**config.mk**
```make
export PLATFORM = asap7
export DESIGN_NAME = round_controller_flat
export DESIGN_NICKNAME = d
export VERILOG_FILES = /design/src/rtl/round_controller_if.sv /design/src/rtl/round_controller.sv /design/src/flat_wrapper.sv
export SDC_FILE = /design/constraint.sdc
export NUM_CORES = 1
export LEC_CHECK = 0
export CELL_PAD_IN_SITES_DETAIL_PLACEMENT = 1
export CELL_PAD_IN_SITES_GLOBAL_PLACEMENT = 1
export CORE_MARGIN = 1
export CORE_UTILIZATION = 45
export CORNER = BC
export CTS_CLUSTER_DIAMETER = 15
export DETAILED_ROUTE_END_ITERATION = 10
export DONT_BUFFER_PORTS = 1
export GPL_TIMING_DRIVEN = 0
export PLACE_DENSITY = 0.85
export SETUP_SLACK_MARGIN = 15.0
export SYNTH_ARGS = -nofsm -noshare
export SYNTH_HDL_FRONTEND = slang
export SYNTH_SLANG_ARGS = --single-unit
```
**constraint.sdc**
```tcl
# times in ps, capacitances in fF
create_clock -name clk -period 210 [get_ports clk]
set_input_delay 21 -clock clk [delete_from_list [all_inputs] [get_ports clk]]
set_output_delay 21 -clock clk [all_outputs]
set_load 1 [all_outputs]
```
**src/rtl/round_controller_if.sv**
```systemverilog
// -----------------------------------------------------------------------------
// round_controller_if
// Groups the control/status signals between a round controller and the logic
// that drives it (buttons and countdown timer).
//   start        : single-cycle pulse, begins a round
//   pause        : single-cycle pulse, toggles run/pause
//   time_in      : remaining time in tenths of a second, from the countdown timer
//   timer_stop   : countdown timer abort flag
//   timer_enable : enable to the countdown timer
//   ms100        : single-cycle 100 ms tick to the countdown timer
//   running      : round is counting
//   paused       : round is paused
//   game_over    : round has finished
//   warn         : low remaining time warning
//   round_count  : completed rounds, saturating at 15
// slave modport is the controller side; master modport is the driving side.
// -----------------------------------------------------------------------------
interface round_controller_if;
  logic       start;
  logic       pause;
  logic [9:0] time_in;
  logic       timer_stop;
  logic       timer_enable;
  logic       ms100;
  logic       running;
  logic       paused;
  logic       game_over;
  logic       warn;
  logic [3:0] round_count;

  modport slave (
    input  start, pause, time_in, timer_stop,
    output timer_enable, ms100, running, paused, game_over, warn, round_count
  );

  modport master (
    output start, pause, time_in, timer_stop,
    input  timer_enable, ms100, running, paused, game_over, warn, round_count
  );
endinterface

```
**src/rtl/round_controller.sv**
```systemverilog
// -----------------------------------------------------------------------------
// round_controller
// Sequences a timed game round: IDLE -> RUN <-> PAUSE -> DONE -> RUN ...
// Generates the 100 ms tick for an external countdown timer, ends the round
// when that timer reaches zero (after it has seen at least one tick) or aborts,
// raises a low-time warning and counts completed rounds.
// Parameters:
//   TICK_DIV    : clk cycles per 100 ms tick (>= 2)
//   WARN_TENTHS : warning threshold on remaining time, in tenths
// Ports:
//   clk : clock, rising edge
//   rst : synchronous active-high reset
//   bus : round_controller_if.slave (start/pause/time_in/timer_stop in,
//         timer_enable/ms100/running/paused/game_over/warn/round_count out)
// All outputs come straight from flops.
// -----------------------------------------------------------------------------
module round_controller #(
  parameter int TICK_DIV    = 5000000,
  parameter int WARN_TENTHS = 100
) (
  input  logic              clk,
  input  logic              rst,
  round_controller_if.slave bus
);

  localparam int          PW         = $clog2(TICK_DIV);
  localparam logic [PW-1:0] PRESC_LAST = PW'(TICK_DIV - 1);
  localparam logic [31:0] WARN_U     = WARN_TENTHS;

  typedef enum logic [1:0] {S_IDLE, S_RUN, S_PAUSE, S_DONE} state_t;

  state_t        r_state;
  logic [PW-1:0] r_presc;
  logic          r_seen_tick;
  logic [3:0]    r_round_count;
  logic          r_timer_enable;
  logic          r_ms100;
  logic          r_running;
  logic          r_paused;
  logic          r_game_over;
  logic          r_warn;

  state_t        w_state_nxt;
  logic [PW-1:0] w_presc_nxt;
  logic          w_seen_nxt;
  logic [3:0]    w_count_nxt;
  logic          w_ms100_nxt;
  logic          w_warn_nxt;
  logic          w_tick;
  logic          w_run_done;
  logic          w_warn_range;

  assign w_tick       = (r_presc == PRESC_LAST);
  // A zero time_in only means "expired" once the timer has been ticked; before
  // that it may simply not have been loaded yet.
  assign w_run_done   = ((bus.time_in == 10'd0) && r_seen_tick) || bus.timer_stop;
  assign w_warn_range = (bus.time_in != 10'd0) && ({22'd0, bus.time_in} <= WARN_U);

  // NOTE: every signal gets its default before the case so no path leaves it
  // unassigned; a missing default here would infer a latch.
  always_comb begin
    w_state_nxt = r_state;
    w_presc_nxt = r_presc;
    w_seen_nxt  = r_seen_tick;
    w_count_nxt = r_round_count;
    w_ms100_nxt = 1'b0;

    unique case (r_state)
      S_IDLE, S_DONE: begin
        // start beats a coincident pause: a new round always begins counting.
        if (bus.start) begin
          w_state_nxt = S_RUN;
          w_presc_nxt = '0;
          w_seen_nxt  = 1'b0;
        end
      end
      S_RUN: begin
        if (w_run_done) begin
          w_state_nxt = S_DONE;
        end else if (bus.pause) begin
          w_state_nxt = S_PAUSE;  // prescaler holds its value for the resume
        end else if (w_tick) begin
          w_presc_nxt = '0;
          w_ms100_nxt = 1'b1;
          w_seen_nxt  = 1'b1;
        end else begin
          w_presc_nxt = r_presc + PW'(1);
        end
      end
      S_PAUSE: begin
        if (bus.timer_stop) begin
          w_state_nxt = S_DONE;
        end else if (bus.pause) begin
          w_state_nxt = S_RUN;
        end
      end
      default: w_state_nxt = S_IDLE;
    endcase

    if ((w_state_nxt == S_DONE) && (r_state != S_DONE) && (r_round_count != 4'hF)) begin
      w_count_nxt = r_round_count + 4'd1;
    end

    w_warn_nxt = ((w_state_nxt == S_RUN) || (w_state_nxt == S_PAUSE))
                 && w_seen_nxt && w_warn_range;
  end

  // NOTE: state is updated with non-blocking assignments so every flop samples
  // the pre-edge values; the combinational block above uses blocking ones.
  // Status outputs are decoded from the next state so they are themselves flops.
  always_ff @(posedge clk) begin
    if (rst) begin
      r_state        <= S_IDLE;
      r_presc        <= '0;
      r_seen_tick    <= 1'b0;
      r_round_count  <= 4'd0;
      r_timer_enable <= 1'b0;
      r_ms100        <= 1'b0;
      r_running      <= 1'b0;
      r_paused       <= 1'b0;
      r_game_over    <= 1'b0;
      r_warn         <= 1'b0;
    end else begin
      r_state        <= w_state_nxt;
      r_presc        <= w_presc_nxt;
      r_seen_tick    <= w_seen_nxt;
      r_round_count  <= w_count_nxt;
      // The timer keeps its enable through PAUSE; only the tick stops.
      r_timer_enable <= (w_state_nxt == S_RUN) || (w_state_nxt == S_PAUSE);
      r_ms100        <= w_ms100_nxt;
      r_running      <= (w_state_nxt == S_RUN);
      r_paused       <= (w_state_nxt == S_PAUSE);
      r_game_over    <= (w_state_nxt == S_DONE);
      r_warn         <= w_warn_nxt;
    end
  end

  assign bus.timer_enable = r_timer_enable;
  assign bus.ms100        = r_ms100;
  assign bus.running      = r_running;
  assign bus.paused       = r_paused;
  assign bus.game_over    = r_game_over;
  assign bus.warn         = r_warn;
  assign bus.round_count  = r_round_count;

endmodule

```
**src/flat_wrapper.sv**
```systemverilog
// flat-port wrapper written by rule: the top's interface ports become plain ports
module round_controller_flat 
#(
  parameter int TICK_DIV    = 5000000,
  parameter int WARN_TENTHS = 100
)
  (clk, rst, bus_start, bus_pause, bus_time_in, bus_timer_stop, bus_timer_enable, bus_ms100, bus_running, bus_paused, bus_game_over, bus_warn, bus_round_count);
  round_controller_if bus_i ();
  input  logic clk;
  input  logic rst;
  input wire logic [$bits(bus_i.start)-1:0] bus_start;
  input wire logic [$bits(bus_i.pause)-1:0] bus_pause;
  input wire logic [$bits(bus_i.time_in)-1:0] bus_time_in;
  input wire logic [$bits(bus_i.timer_stop)-1:0] bus_timer_stop;
  output wire logic [$bits(bus_i.timer_enable)-1:0] bus_timer_enable;
  output wire logic [$bits(bus_i.ms100)-1:0] bus_ms100;
  output wire logic [$bits(bus_i.running)-1:0] bus_running;
  output wire logic [$bits(bus_i.paused)-1:0] bus_paused;
  output wire logic [$bits(bus_i.game_over)-1:0] bus_game_over;
  output wire logic [$bits(bus_i.warn)-1:0] bus_warn;
  output wire logic [$bits(bus_i.round_count)-1:0] bus_round_count;
  assign bus_i.start = bus_start;
  assign bus_i.pause = bus_pause;
  assign bus_i.time_in = bus_time_in;
  assign bus_i.timer_stop = bus_timer_stop;
  assign bus_timer_enable = bus_i.timer_enable;
  assign bus_ms100 = bus_i.ms100;
  assign bus_running = bus_i.running;
  assign bus_paused = bus_i.paused;
  assign bus_game_over = bus_i.game_over;
  assign bus_warn = bus_i.warn;
  assign bus_round_count = bus_i.round_count;
  round_controller #(.TICK_DIV(TICK_DIV), .WARN_TENTHS(WARN_TENTHS)) u_core (.clk(clk), .rst(rst), .bus(bus_i));
endmodule
```
==> results of run 1 <==
-- logic make-up (layout without fill, tap and decap cells) --
family	count (synthesis)	count (layout)
AOI/OAI and AO/OA	57	57
xor gates and xnor gates	2	2
buffers and inverters	45	82
DFF	36	36
and+or+nand+nor	100	100
-- where the power goes --
part,switching [mW],internal [mW]
combinational,0.0448,0.0370
sequential,0.00349,0.265
clock,0.0873,0.0550
-- state kept, by name, summed over array words and instances (netlist names) --
name and count:
u_core.bus.warn 1, u_core.bus.ms100 1, u_core.bus.game_over 1, u_core.r_seen_tick 1, u_core.bus.paused 1, u_core.bus.round_count 4, u_core.r_presc 23, u_core.bus.running 1
u_core.bus.timer_enable 1, u_core.r_state 2
-- worst reg2reg max path, stage by stage, from the launching register on --
cell and delay (ps):
DFFHQNx1 42, OR4x1 33, OR5x1 39, BUFx3 19, AND3x2 17, OR4x1 27, OA211x2 26
-- cell type report --
cell class                      count  area, µm²  share of cell area
Inverter                           33       1.46              0.0409
Sequential cell                    36       10.6               0.296
Buffer                             12       1.25              0.0352
Timing Repair Buffer               30       2.71              0.0760
Tap cell                           60       1.75              0.0491
Multi-Input combinational cell    159       17.3               0.486
Clock buffer                        7      0.598              0.0168
-- layout by cell type, fill, tap and decap left out, types with 2 or more instances in the layout --
cell / instances
NAND2x1: 4
OA31x2: 2
OR5x1: 5
AOI221x1: 2
DFFHQNx1: 32
BUFx6f: 7
OR4x1: 11
OR4x2: 3
AND3x1: 10
NOR2x1: 9
BUFx2: 15
AOI21x1: 5
AND2x2: 8
AO21x1: 5
BUFx4f: 3
INVx1: 32
AND3x2: 4
AO32x1: 2
BUFx3: 24
AND5x1: 4
OR3x1: 21
OA21x2: 15
OA211x2: 11
OR2x2: 7
NOR3x1: 6
OAI21x1: 12
AND4x1: 4
DFFHQNx2: 4
-- timing repair --
| item | in CTS | in global routing |
|---|---|---|
| hold buffers | 6 | 0 |
| endpoints found under the hold margin | 9 | 0 |
| endpoints found under the setup margin | 25 | 22 |
| resized for setup | 7 | 4 |
| pin swaps | 6 | 13 |
| setup buffers | 16 | 7 |
| cloned | 1 | 0 |
-- per-layer routing --
metal	global-route usage	part of all wire	vias to the layer above	wire [µm]
M3	0.176	0.50	124	339
M5	0.0217	0.030	0	20
M7	0	0	-	0
M2	0.184	0.38	1276	255
M6	0	0	0	0
M4	0.0272	0.090	23	61
M1	-	-	934	-
-- how the worst min path moves through the flow --
stage	start	endpoint	slack, ps
final	bus_start	u_core.r_presc[16]	2
after global routing	bus_start	u_core.r_presc[16]	0.2
after CTS	rst	u_core.bus.paused	0.5
after detailed placement	rst	u_core.bus.round_count[2]	19
after global placement	rst	u_core.r_state[1]	18
after floorplan	rst	u_core.r_state[1]	17
==> results.md, run 1 <==
* Most numerous cell on the critical path: OR4x1
* Place WS at -9.74 ps
* CP Class: flop to flop
* Post-layout util at 0.540
* Largest net degree at the start of global routing at 11
* Largest family of logic cells by synthesized area: simple AND/OR/NAND/NOR gates
* Final Power at 492 µW
* Worst Hold Path Cells at 3
* Input/output buffers at 0
* Gr usage total at 0.0844
* Delay-heaviest family, CP: simple AND/OR/NAND/NOR gates
* Worst-path maximum fanout at 5
* Total gr overflow at 0
* Post-layout min period at 200 ps
* Top-count cell post-synth: DFFHQNx1
* Critical Path Sink Type: flop
* Post-DP HPWL at 465 µm
* Post-synth cell types at 35
* Worst Path Required at 251 ps
* Post-synthesis xor/xnor area fraction at 0.0110
* Worst IR Drop VDD at 3.25 mV
* Starting DRT DRC Count at 38
* Vias at 2357
* Final hold vios at 0
* Crit path to: u_core.bus.round_count[1]
* Largest buffer count on any clock path at 2
* Layout cell share with drive strength beyond 1 at 0.397
* Share of synthesized registers carrying an async set or reset at 0
* Row Count at 30
* Max_cap viols at 0
* Setup violations, final at 0
* Post-synthesis simple-gate area fraction at 0.329
* Synth Register Bits at 36
* Final Instance Area at 35.7 µm²
* Number of antenna diodes at 0
* DR vias/cell at 6.99
* CTS sink count at 36
* DP Area at 32.1 µm²
* Worst R2R Start: u_core.r_seen_tick
* CORE AREA at 66.0 µm²
* Skew-Pair Late Insertion Delay at 39 ps
* Ratio of final minimum period to clock period at 0.951
* Critical path arrival at 240 ps
* Adder-cell area share of the yosys netlist at 0
* Fillers at 470
* Synth area leader: DFFHQNx1
* Reg2reg setup slack at 10 ps
* Clock skew after layout at 3.12 ps
* Syn Nets at 255
* WL/cell at 2.01 µm
* Mapped cell area at 30.4 µm²
* Status: completed
* Die height at 10.2 µm
* CTS buffer count at 5
* # placed instances at 300
* Worst-Margin Slew at 46.1 ps
* Post-Syn Instances at 240
* R2R cell count at 6
* CTS root buf: BUFx2
* Leak at 24.0 nW
* WHS at 1.57 ps
* F_max at 5010 MHz
* Placer congestion estimate at 0.539
* Post-Route WL at 677 µm
* Sequential element share of the synthesized area at 0.345
* Top FF cell, synth: DFFHQNx1
* Pwr/cell area at 13800 nW/µm²
* Post-route insts no fill at 337
* Compound-Gate Fraction of Synth Area at 0.228
* Max Slew Vio Count at 0
* Nature of the critical path startpoint: flop
* Yosys warning total at 1
* Fin Setup TNS at 0 ps
* Crit path from: u_core.r_seen_tick
* Unrepaired setup endpoints after global routing: yes
* Top cell type's share of synthesized area at 0.345
* Die area at 104 µm²
* Critical path cell sequence: OR4x1, OR5x1, BUFx3, AND3x2, OR4x1, OA211x2
* Drc violations at 0
* Routed Antenna Nets at 0
* Avg Inst Size Synth at 0.127 µm²
* Num ports at 25
* Hold Crit Class: primary input to flop
* Starting Density at 0.460
* CTS HTree Levels at 2
* Top cells by area, synth: DFFHQNx1 (35%), OR3x1 (6.0%), OA21x2 (5.0%)
* Chip width at 10.2 µm
* Vias in the first global route at 2331
* Setup WS post-layout at 10.3 ps
* DRT Pass-1 Iters at 4
* Worst path slowest cell: DFFHQNx1
* Nets at 292
* Worst path bufs/invs at 1
* Post-synth top cells: DFFHQNx1 (36), INVx1 (33), OR3x1 (21)
* CTS tree: done
* Synth-to-Final Area Change at 17.4%
* Worst path max stage delay at 42 ps
* WP depth at 6
* CTS clk-pin slew, worst paths at 24 ps
* Reg-to-reg endpoint: u_core.bus.round_count[1]
* First-pass GRT wire length at 1.08 mm
* Relative slew slack at 0.856
Power figures use the tool's default switching activity.
==> run 2, diff against run 1 <==
--- a/config.mk
+++ b/config.mk
@@ -5,16 +5,17 @@
 export SDC_FILE = /design/constraint.sdc
 export NUM_CORES = 1
 export LEC_CHECK = 0
+export ABC_AREA = 1
 export CELL_PAD_IN_SITES_DETAIL_PLACEMENT = 1
 export CELL_PAD_IN_SITES_GLOBAL_PLACEMENT = 1
 export CORE_MARGIN = 1
-export CORE_UTILIZATION = 45
+export CORE_UTILIZATION = 44
 export CORNER = BC
 export CTS_CLUSTER_DIAMETER = 15
 export DETAILED_ROUTE_END_ITERATION = 10
 export DONT_BUFFER_PORTS = 1
 export GPL_TIMING_DRIVEN = 0
-export PLACE_DENSITY = 0.85
+export PLACE_DENSITY = 0.84
 export SETUP_SLACK_MARGIN = 15.0
 export SYNTH_ARGS = -nofsm -noshare
 export SYNTH_HDL_FRONTEND = slang
==> run 2 against run 1 <==
The flow now finishes with violations (setup timing); power is 40% higher; fmax is 7.3% lower; register-to-register slack worse by 16 ps; via count is 1.3% higher; cell count is 12% higher; critical path depth is 5 higher; clock-buffer cell count is 1 higher; wire length is 8.1% higher; sequential share of layout area is 3.7 points lower; largest cell class unchanged; largest power group unchanged.
==> results.md, run 2 <==
* Status: complete, but fails checks
* Failing checks: setup timing
* Worst path bufs/invs at 5
* Worst Hold Endpoint: u_core.bus.warn
* Reg-to-reg endpoint: u_core.r_presc[5]
* Hold path startpoint: bus_time_in[7]
* Nature of the critical path startpoint: flop
* Row Count at 31
* Post-synth top cells: INVx1 (41), NOR2x1 (37), DFFHQNx1 (36)
* Pwr/cell area at 16900 nW/µm²
* CP Class: flop to flop
* Largest buffer count on any clock path at 2
* Post-layout min period at 215 ps
* Vias in the first global route at 2368
* Share of synthesized registers carrying an async set or reset at 0
* Yosys warning total at 1
* Reg2reg setup slack at -5 ps
* # placed instances at 330
* Total gr overflow at 0
* Input/output buffers at 0
* Starting DRT DRC Count at 25
* Final hold vios at 0
* Worst Hold Path Cells at 4
* Max reg flops at 23
* CTS root buf: BUFx2
* Starting Density at 0.450
* Post-DP HPWL at 434 µm
* Unrepaired setup endpoints after global routing: yes
* Post-route insts no fill at 379
* Crit path from: u_core.r_state[1]
* Top FF cell, synth: DFFHQNx1
* DR vias/cell at 6.30
* Synth-to-Final Area Change at 27.1%
* Nets at 331
* Clock skew after layout at 4.78 ps
* Max_cap viols at 0
* Worst path max stage delay at 53 ps
* Chip width at 10.5 µm
* Top-count cell post-synth: INVx1
* Worst IR Drop VDD at 3.92 mV
* Setup violations, final at 15
* Post-synth cell types at 33
* Worst-Margin Slew at 43.0 ps
* Most frequent cells in the layout: INVx1 (38), DFFHQNx1 (34), NOR2x1 (33), BUFx3 (30), NAND2x1 (20)
* Leak at 26.3 nW
* Gr usage total at 0.0770
* Synth area leader: DFFHQNx1
* Num ports at 25
* Largest net degree at the start of global routing at 13
* Fillers at 506
* Drc violations at 0
* First-pass GRT wire length at 1.09 mm
* Worst R2R Start: u_core.r_state[1]
* DRT Pass-1 Iters at 4
* Worst path slowest cell: DFFHQNx2
* Worst-path maximum fanout at 4
* WHS at 3.43 ps
* CTS sink count at 36
* Critical path cell sequence: INVx3, NOR2x2, INVx4, AO21x1, INVx2, OAI21x1, BUFx6f, NOR2x2, BUFx6f, AO21x1, AOI21x1
* F_max at 4640 MHz
* Sequential element share of the synthesized area at 0.328
* Synth Register Bits at 36
* CTS HTree Levels at 2
* Placer congestion estimate at 0.566
* Vias at 2388
* Relative slew slack at 0.866
* Top cells by area, synth: DFFHQNx1 (33%), NOR2x1 (10%), NAND2x1 (7.4%)
* CTS buffer count at 5
* Reg area at 10.5 µm²
* Post-Route WL at 732 µm
* Setup WS post-layout at -5.44 ps
* Max Slew Vio Count at 0
* Layout cell share with drive strength beyond 1 at 0.356
* Most common cell after layout, fill and taps aside: INVx1
* Ratio of final minimum period to clock period at 1.03
* Routed Antenna Nets at 0
* Largest reg by FF count: u_core.r_presc
* Delay-heaviest family, CP: buffers and inverters
* Avg Inst Size Synth at 0.119 µm²
* CTS tree: done
* Syn Nets at 283
* Mapped cell area at 32.0 µm²
* Skew-Pair Late Insertion Delay at 40 ps
* Die area at 111 µm²
* Post-Syn Instances at 268
* Final Power at 689 µW
* Hold Crit Class: primary input to flop
* CTS clk-pin slew, worst paths at 28 ps
* CORE AREA at 71.0 µm²
* WL/cell at 1.93 µm
* Critical path arrival at 244 ps
* Critical Path Sink Type: flop
* Die height at 10.5 µm
* Number of antenna diodes at 0
* R2R cell count at 11
* Multi-input logic area at 20.0 µm²
* Worst Path Required at 238 ps
* Top cell type's share of synthesized area at 0.328
==> run 2: cell types whose count changed in the layout (fill, tap and decap cells not counted), moves of 9 or more <==
cell / before / now
OR4x1: 11 / 2
OA211x2: 11 / 1
OR3x1: 21 / 0
AOI21x1: 5 / 17
NAND2x1: 4 / 20
OA21x2: 15 / 5
NOR2x1: 9 / 33
AO21x1: 5 / 17
==> run 2: repair_timing <==
action	4_1_cts	5_1_grt
setup endpoints to repair	27	27
hold buffers	1	0
pin swaps	20	13
hold endpoints to repair	6	0
resized for setup	26	5
setup buffers	27	13
==> run 2: worst max path at each step <==
stage	to	slack, ps	depth (start not counted)
final	u_core.r_presc[5]	-5	11
after global routing	u_core.r_presc[5]	-12	11
after CTS	u_core.r_presc[20]	-0.9	10
after detailed placement	u_core.r_presc[1]	-26	11
after global placement	u_core.r_presc[1]	-24	11
after floorplan	u_core.r_presc[1]	-6	11
==> run 2: tightest hold or removal path, stage by stage <==
cell	delay [ps]
OR4x1	9
NOR2x1	6
OA21x2	11
OA21x2	11
==> run 2: cell families (layout without fill, tap and decap cells) <==
family	Yosys count	in the layout	synth area share
AND/OR/NAND/NOR	132	132	0.418
buffers and inverters	51	100	0.0839
AO/OA/AOI/OAI	47	47	0.160
flip-flops	36	36	0.328
XOR/XNOR	2	2	0.0100
==> run 2: final cells by class <==
class	instances	share of cell area
buffer	5	0.0165
clock buffer	8	0.0273
inverter	46	0.0542
sequential	36	0.259
timing repair buffer	41	0.105
tap	62	0.0445
multi-input combinational	181	0.493
==> run 2: layer usage <==
metal  track usage  vias up  wire [µm]
M2           0.159     1334        273
M3           0.167       74        406
M5          0.0210        0         19
M4          0.0246       23         33
M1               -      957          -
M7               0        -          0
M6               0        0          0
==> run 2: power breakdown <==
part	leakage (nW)	switching [mW]	internal (mW)
registers	5.99	0.00794	0.270
logic	19.3	0.0941	0.0897
clock network	0.946	0.0938	0.133
total	26.3	0.196	0.493
==> run 2: through the flow <==
stage / worst slack, ps / utilization / instance area [µm²] / TNS (ps)
finish: -5.44 / 0.573 / 40.6 / -39.7
detailed placement: -25.5 / 0.478 / 33.9 / -352
CTS: -0.892 / 0.552 / 39.1 / -1.16
floorplan: -6.12 / - / 32.1 / -17.1
global placement: -24.3 / 0.478 / 33.9 / -323
global route: -12.5 / 0.573 / 40.6 / -145
==> run 3, diff against run 2 <==
--- a/config.mk
+++ b/config.mk
@@ -8,7 +8,8 @@
 export ABC_AREA = 1
 export CELL_PAD_IN_SITES_DETAIL_PLACEMENT = 1
 export CELL_PAD_IN_SITES_GLOBAL_PLACEMENT = 1
-export CORE_MARGIN = 1
+export CORE_ASPECT_RATIO = 1.2
+export CORE_MARGIN = 1.5
 export CORE_UTILIZATION = 44
 export CORNER = BC
 export CTS_CLUSTER_DIAMETER = 15
==> run 3 against run 2 <==
The flow still finishes with violations (setup timing); wire length fell by 2.2%; die area rose by 20%; cell count fell by 0.53%; via count fell by 2.2%; non-clock buffer count fell by 8; cell area fell by 4.6%.
==> results.md, run 3 (synthesized netlist as in run 2, its figures left out) <==
* Worst Hold Path Cells at 4
* Final hold vios at 0
* Worst path max stage delay at 54 ps
* Setup WS post-layout at -1.28 ps
* Vias at 2335
* DR vias/cell at 6.19
* Input/output buffers at 0
* Worst IR Drop VDD at 3.67 mV
* Placer congestion estimate at 0.537
* WL/cell at 1.90 µm
* Number of antenna diodes at 0
* Failing checks: setup timing
* Reg2reg setup slack at -1 ps
* Worst path slowest cell: DFFHQNx2
* Gr usage total at 0.0659
* Most frequent cells in the layout: INVx1 (38), NOR2x1 (34), DFFHQNx1 (34), BUFx3 (27), NAND2x1 (22)
* CTS clk-pin slew, worst paths at 28 ps
* Ratio of final minimum period to clock period at 1.01
* Max_cap viols at 0
* Critical path cell sequence: INVx2, AND3x4, AO21x1, INVx2, OAI21x1, BUFx6f, NOR2x2, NAND3x1, AND2x2, NOR2x1
* Leak at 24.0 nW
* Starting DRT DRC Count at 15
* CTS root buf: BUFx2
* Status: complete, but fails checks
* # placed instances at 336
* Unrepaired setup endpoints after global routing: yes
* CTS tree: done
* CTS HTree Levels at 2
* Worst R2R Start: u_core.r_state[0]
* Worst Path Required at 241 ps
* Largest net degree at the start of global routing at 12
* Post-route insts no fill at 377
* Chip width at 10.8 µm
* Setup violations, final at 5
* Nets at 323
* Reg-to-reg endpoint: u_core.r_presc[20]
* F_max at 4730 MHz
* Die height at 12.3 µm
* Critical path arrival at 242 ps
* Die area at 133 µm²
* CP Class: flop to flop
* Worst path bufs/invs at 3
* Largest reg by FF count: u_core.r_presc
* Worst-Margin Slew at 44.7 ps
* CTS buffer count at 5
* Fin Setup TNS at -4.87 ps
* Delay-heaviest family, CP: simple AND/OR/NAND/NOR gates
* Routed Antenna Nets at 0
* Drc violations at 0
* Max reg flops at 23
* Most common cell after layout, fill and taps aside: INVx1
* CTS sink count at 36
* Fillers at 514
* Post-Route WL at 716 µm
* Row Count at 34
* Total gr overflow at 0
* Synth-to-Final Area Change at 21.3%
* Starting Density at 0.451
* First-pass GRT wire length at 1.12 mm
* Hold Crit Class: primary input to flop
* Pwr/cell area at 15500 nW/µm²
* DP Area at 34.1 µm²
* Clock skew after layout at 4.42 ps
* Num ports at 25
* Relative slew slack at 0.860
* Largest buffer count on any clock path at 2
* Max Slew Vio Count at 0
* Critical Path Sink Type: flop
* CORE AREA at 70.9 µm²
* Final Instance Area at 38.8 µm²
* Crit path from: u_core.r_state[0]
* R2R cell count at 10
* Most numerous cell on the critical path: INVx2
* Worst-path maximum fanout at 6
* Skew-Pair Late Insertion Delay at 40 ps
* Nature of the critical path startpoint: flop
* Layout cell share with drive strength beyond 1 at 0.320
* Vias in the first global route at 2386
* WP depth at 10
* Post-DP HPWL at 474 µm
* Crit path to: u_core.r_presc[20]
* Post-layout min period at 211 ps
* DRT Pass-1 Iters at 2
run 3: worst reg2reg max path: cells and delay by family (launching register included):
kind,cells,stage delay (ps)
AOI/OAI and AO/OA,2,35
buffers and inverters,3,39
DFF,1,54
and+or+nand+nor,5,76
run 3: layer usage:
metal / track usage / up-vias / wire length, µm / share of wire
M7: 0 / - / 0 / 0
M6: 0 / 0 / 0 / 0
M5: 0.0181 / 0 / 20 / 0.028
M4: 0.0233 / 24 / 42 / 0.059
M3: 0.154 / 100 / 395 / 0.55
M2: 0.120 / 1268 / 258 / 0.36
M1: - / 943 / - / -
run 3: worst min path at each step:
| stage | slack (ps) | from | end |
|---|---|---|---|
| 2_1_floorplan | 35 | u_core.bus.round_count[3] | u_core.bus.round_count[3] |
| 3_3_place_gp | 36 | u_core.bus.round_count[3] | u_core.bus.round_count[3] |
| 3_5_place_dp | 37 | u_core.bus.round_count[3] | u_core.bus.round_count[3] |
| 4_1_cts | 4 | bus_timer_stop | u_core.r_presc[5] |
| 5_1_grt | 3 | bus_time_in[7] | u_core.bus.warn |
| 6_report | 4 | bus_time_in[7] | u_core.bus.warn |
run 3: what timing repair did:
| action | in CTS | in global routing |
|---|---|---|
| cloned | 1 | 0 |
| resized for setup | 20 | 2 |
| setup endpoints to repair | 27 | 26 |
| endpoints found under the hold margin | 6 | 0 |
| hold buffers | 1 | 0 |
| setup buffers | 23 | 8 |
| pin swaps | 7 | 7 |
run 3: power by group:
| part | total (mW) | leakage [nW] | internal, mW | switching [mW] |
|---|---|---|---|---|
| logic | 0.170 | 17.6 | 0.0795 | 0.0908 |
| clock network | 0.152 | 0.435 | 0.0610 | 0.0910 |
| registers | 0.278 | 5.99 | 0.270 | 0.00791 |
run 3: cell type report:
class,count,area [µm²],area share
plain buffers,5,0.671,0.0173
clock buffers,8,0.671,0.0173
inverters,46,2.23,0.0575
multi-input cells,181,19.6,0.504
flip-flops and latches,36,10.5,0.272
well taps,68,1.98,0.0511
repair buffers,33,3.13,0.0809
run 3: per-stage QoR:
step	power, mW	worst slack (ps)	utilization	hold WS, ps
2_1_floorplan	0.384	-6.12	-	35.4
3_3_place_gp	0.395	-24.0	0.480	36.3
3_5_place_dp	0.396	-25.0	0.480	37.0
4_1_cts	0.583	3.55	0.536	3.87
5_1_grt	0.613	-7.28	0.547	2.57
6_report	0.600	-1.28	0.547	4.50
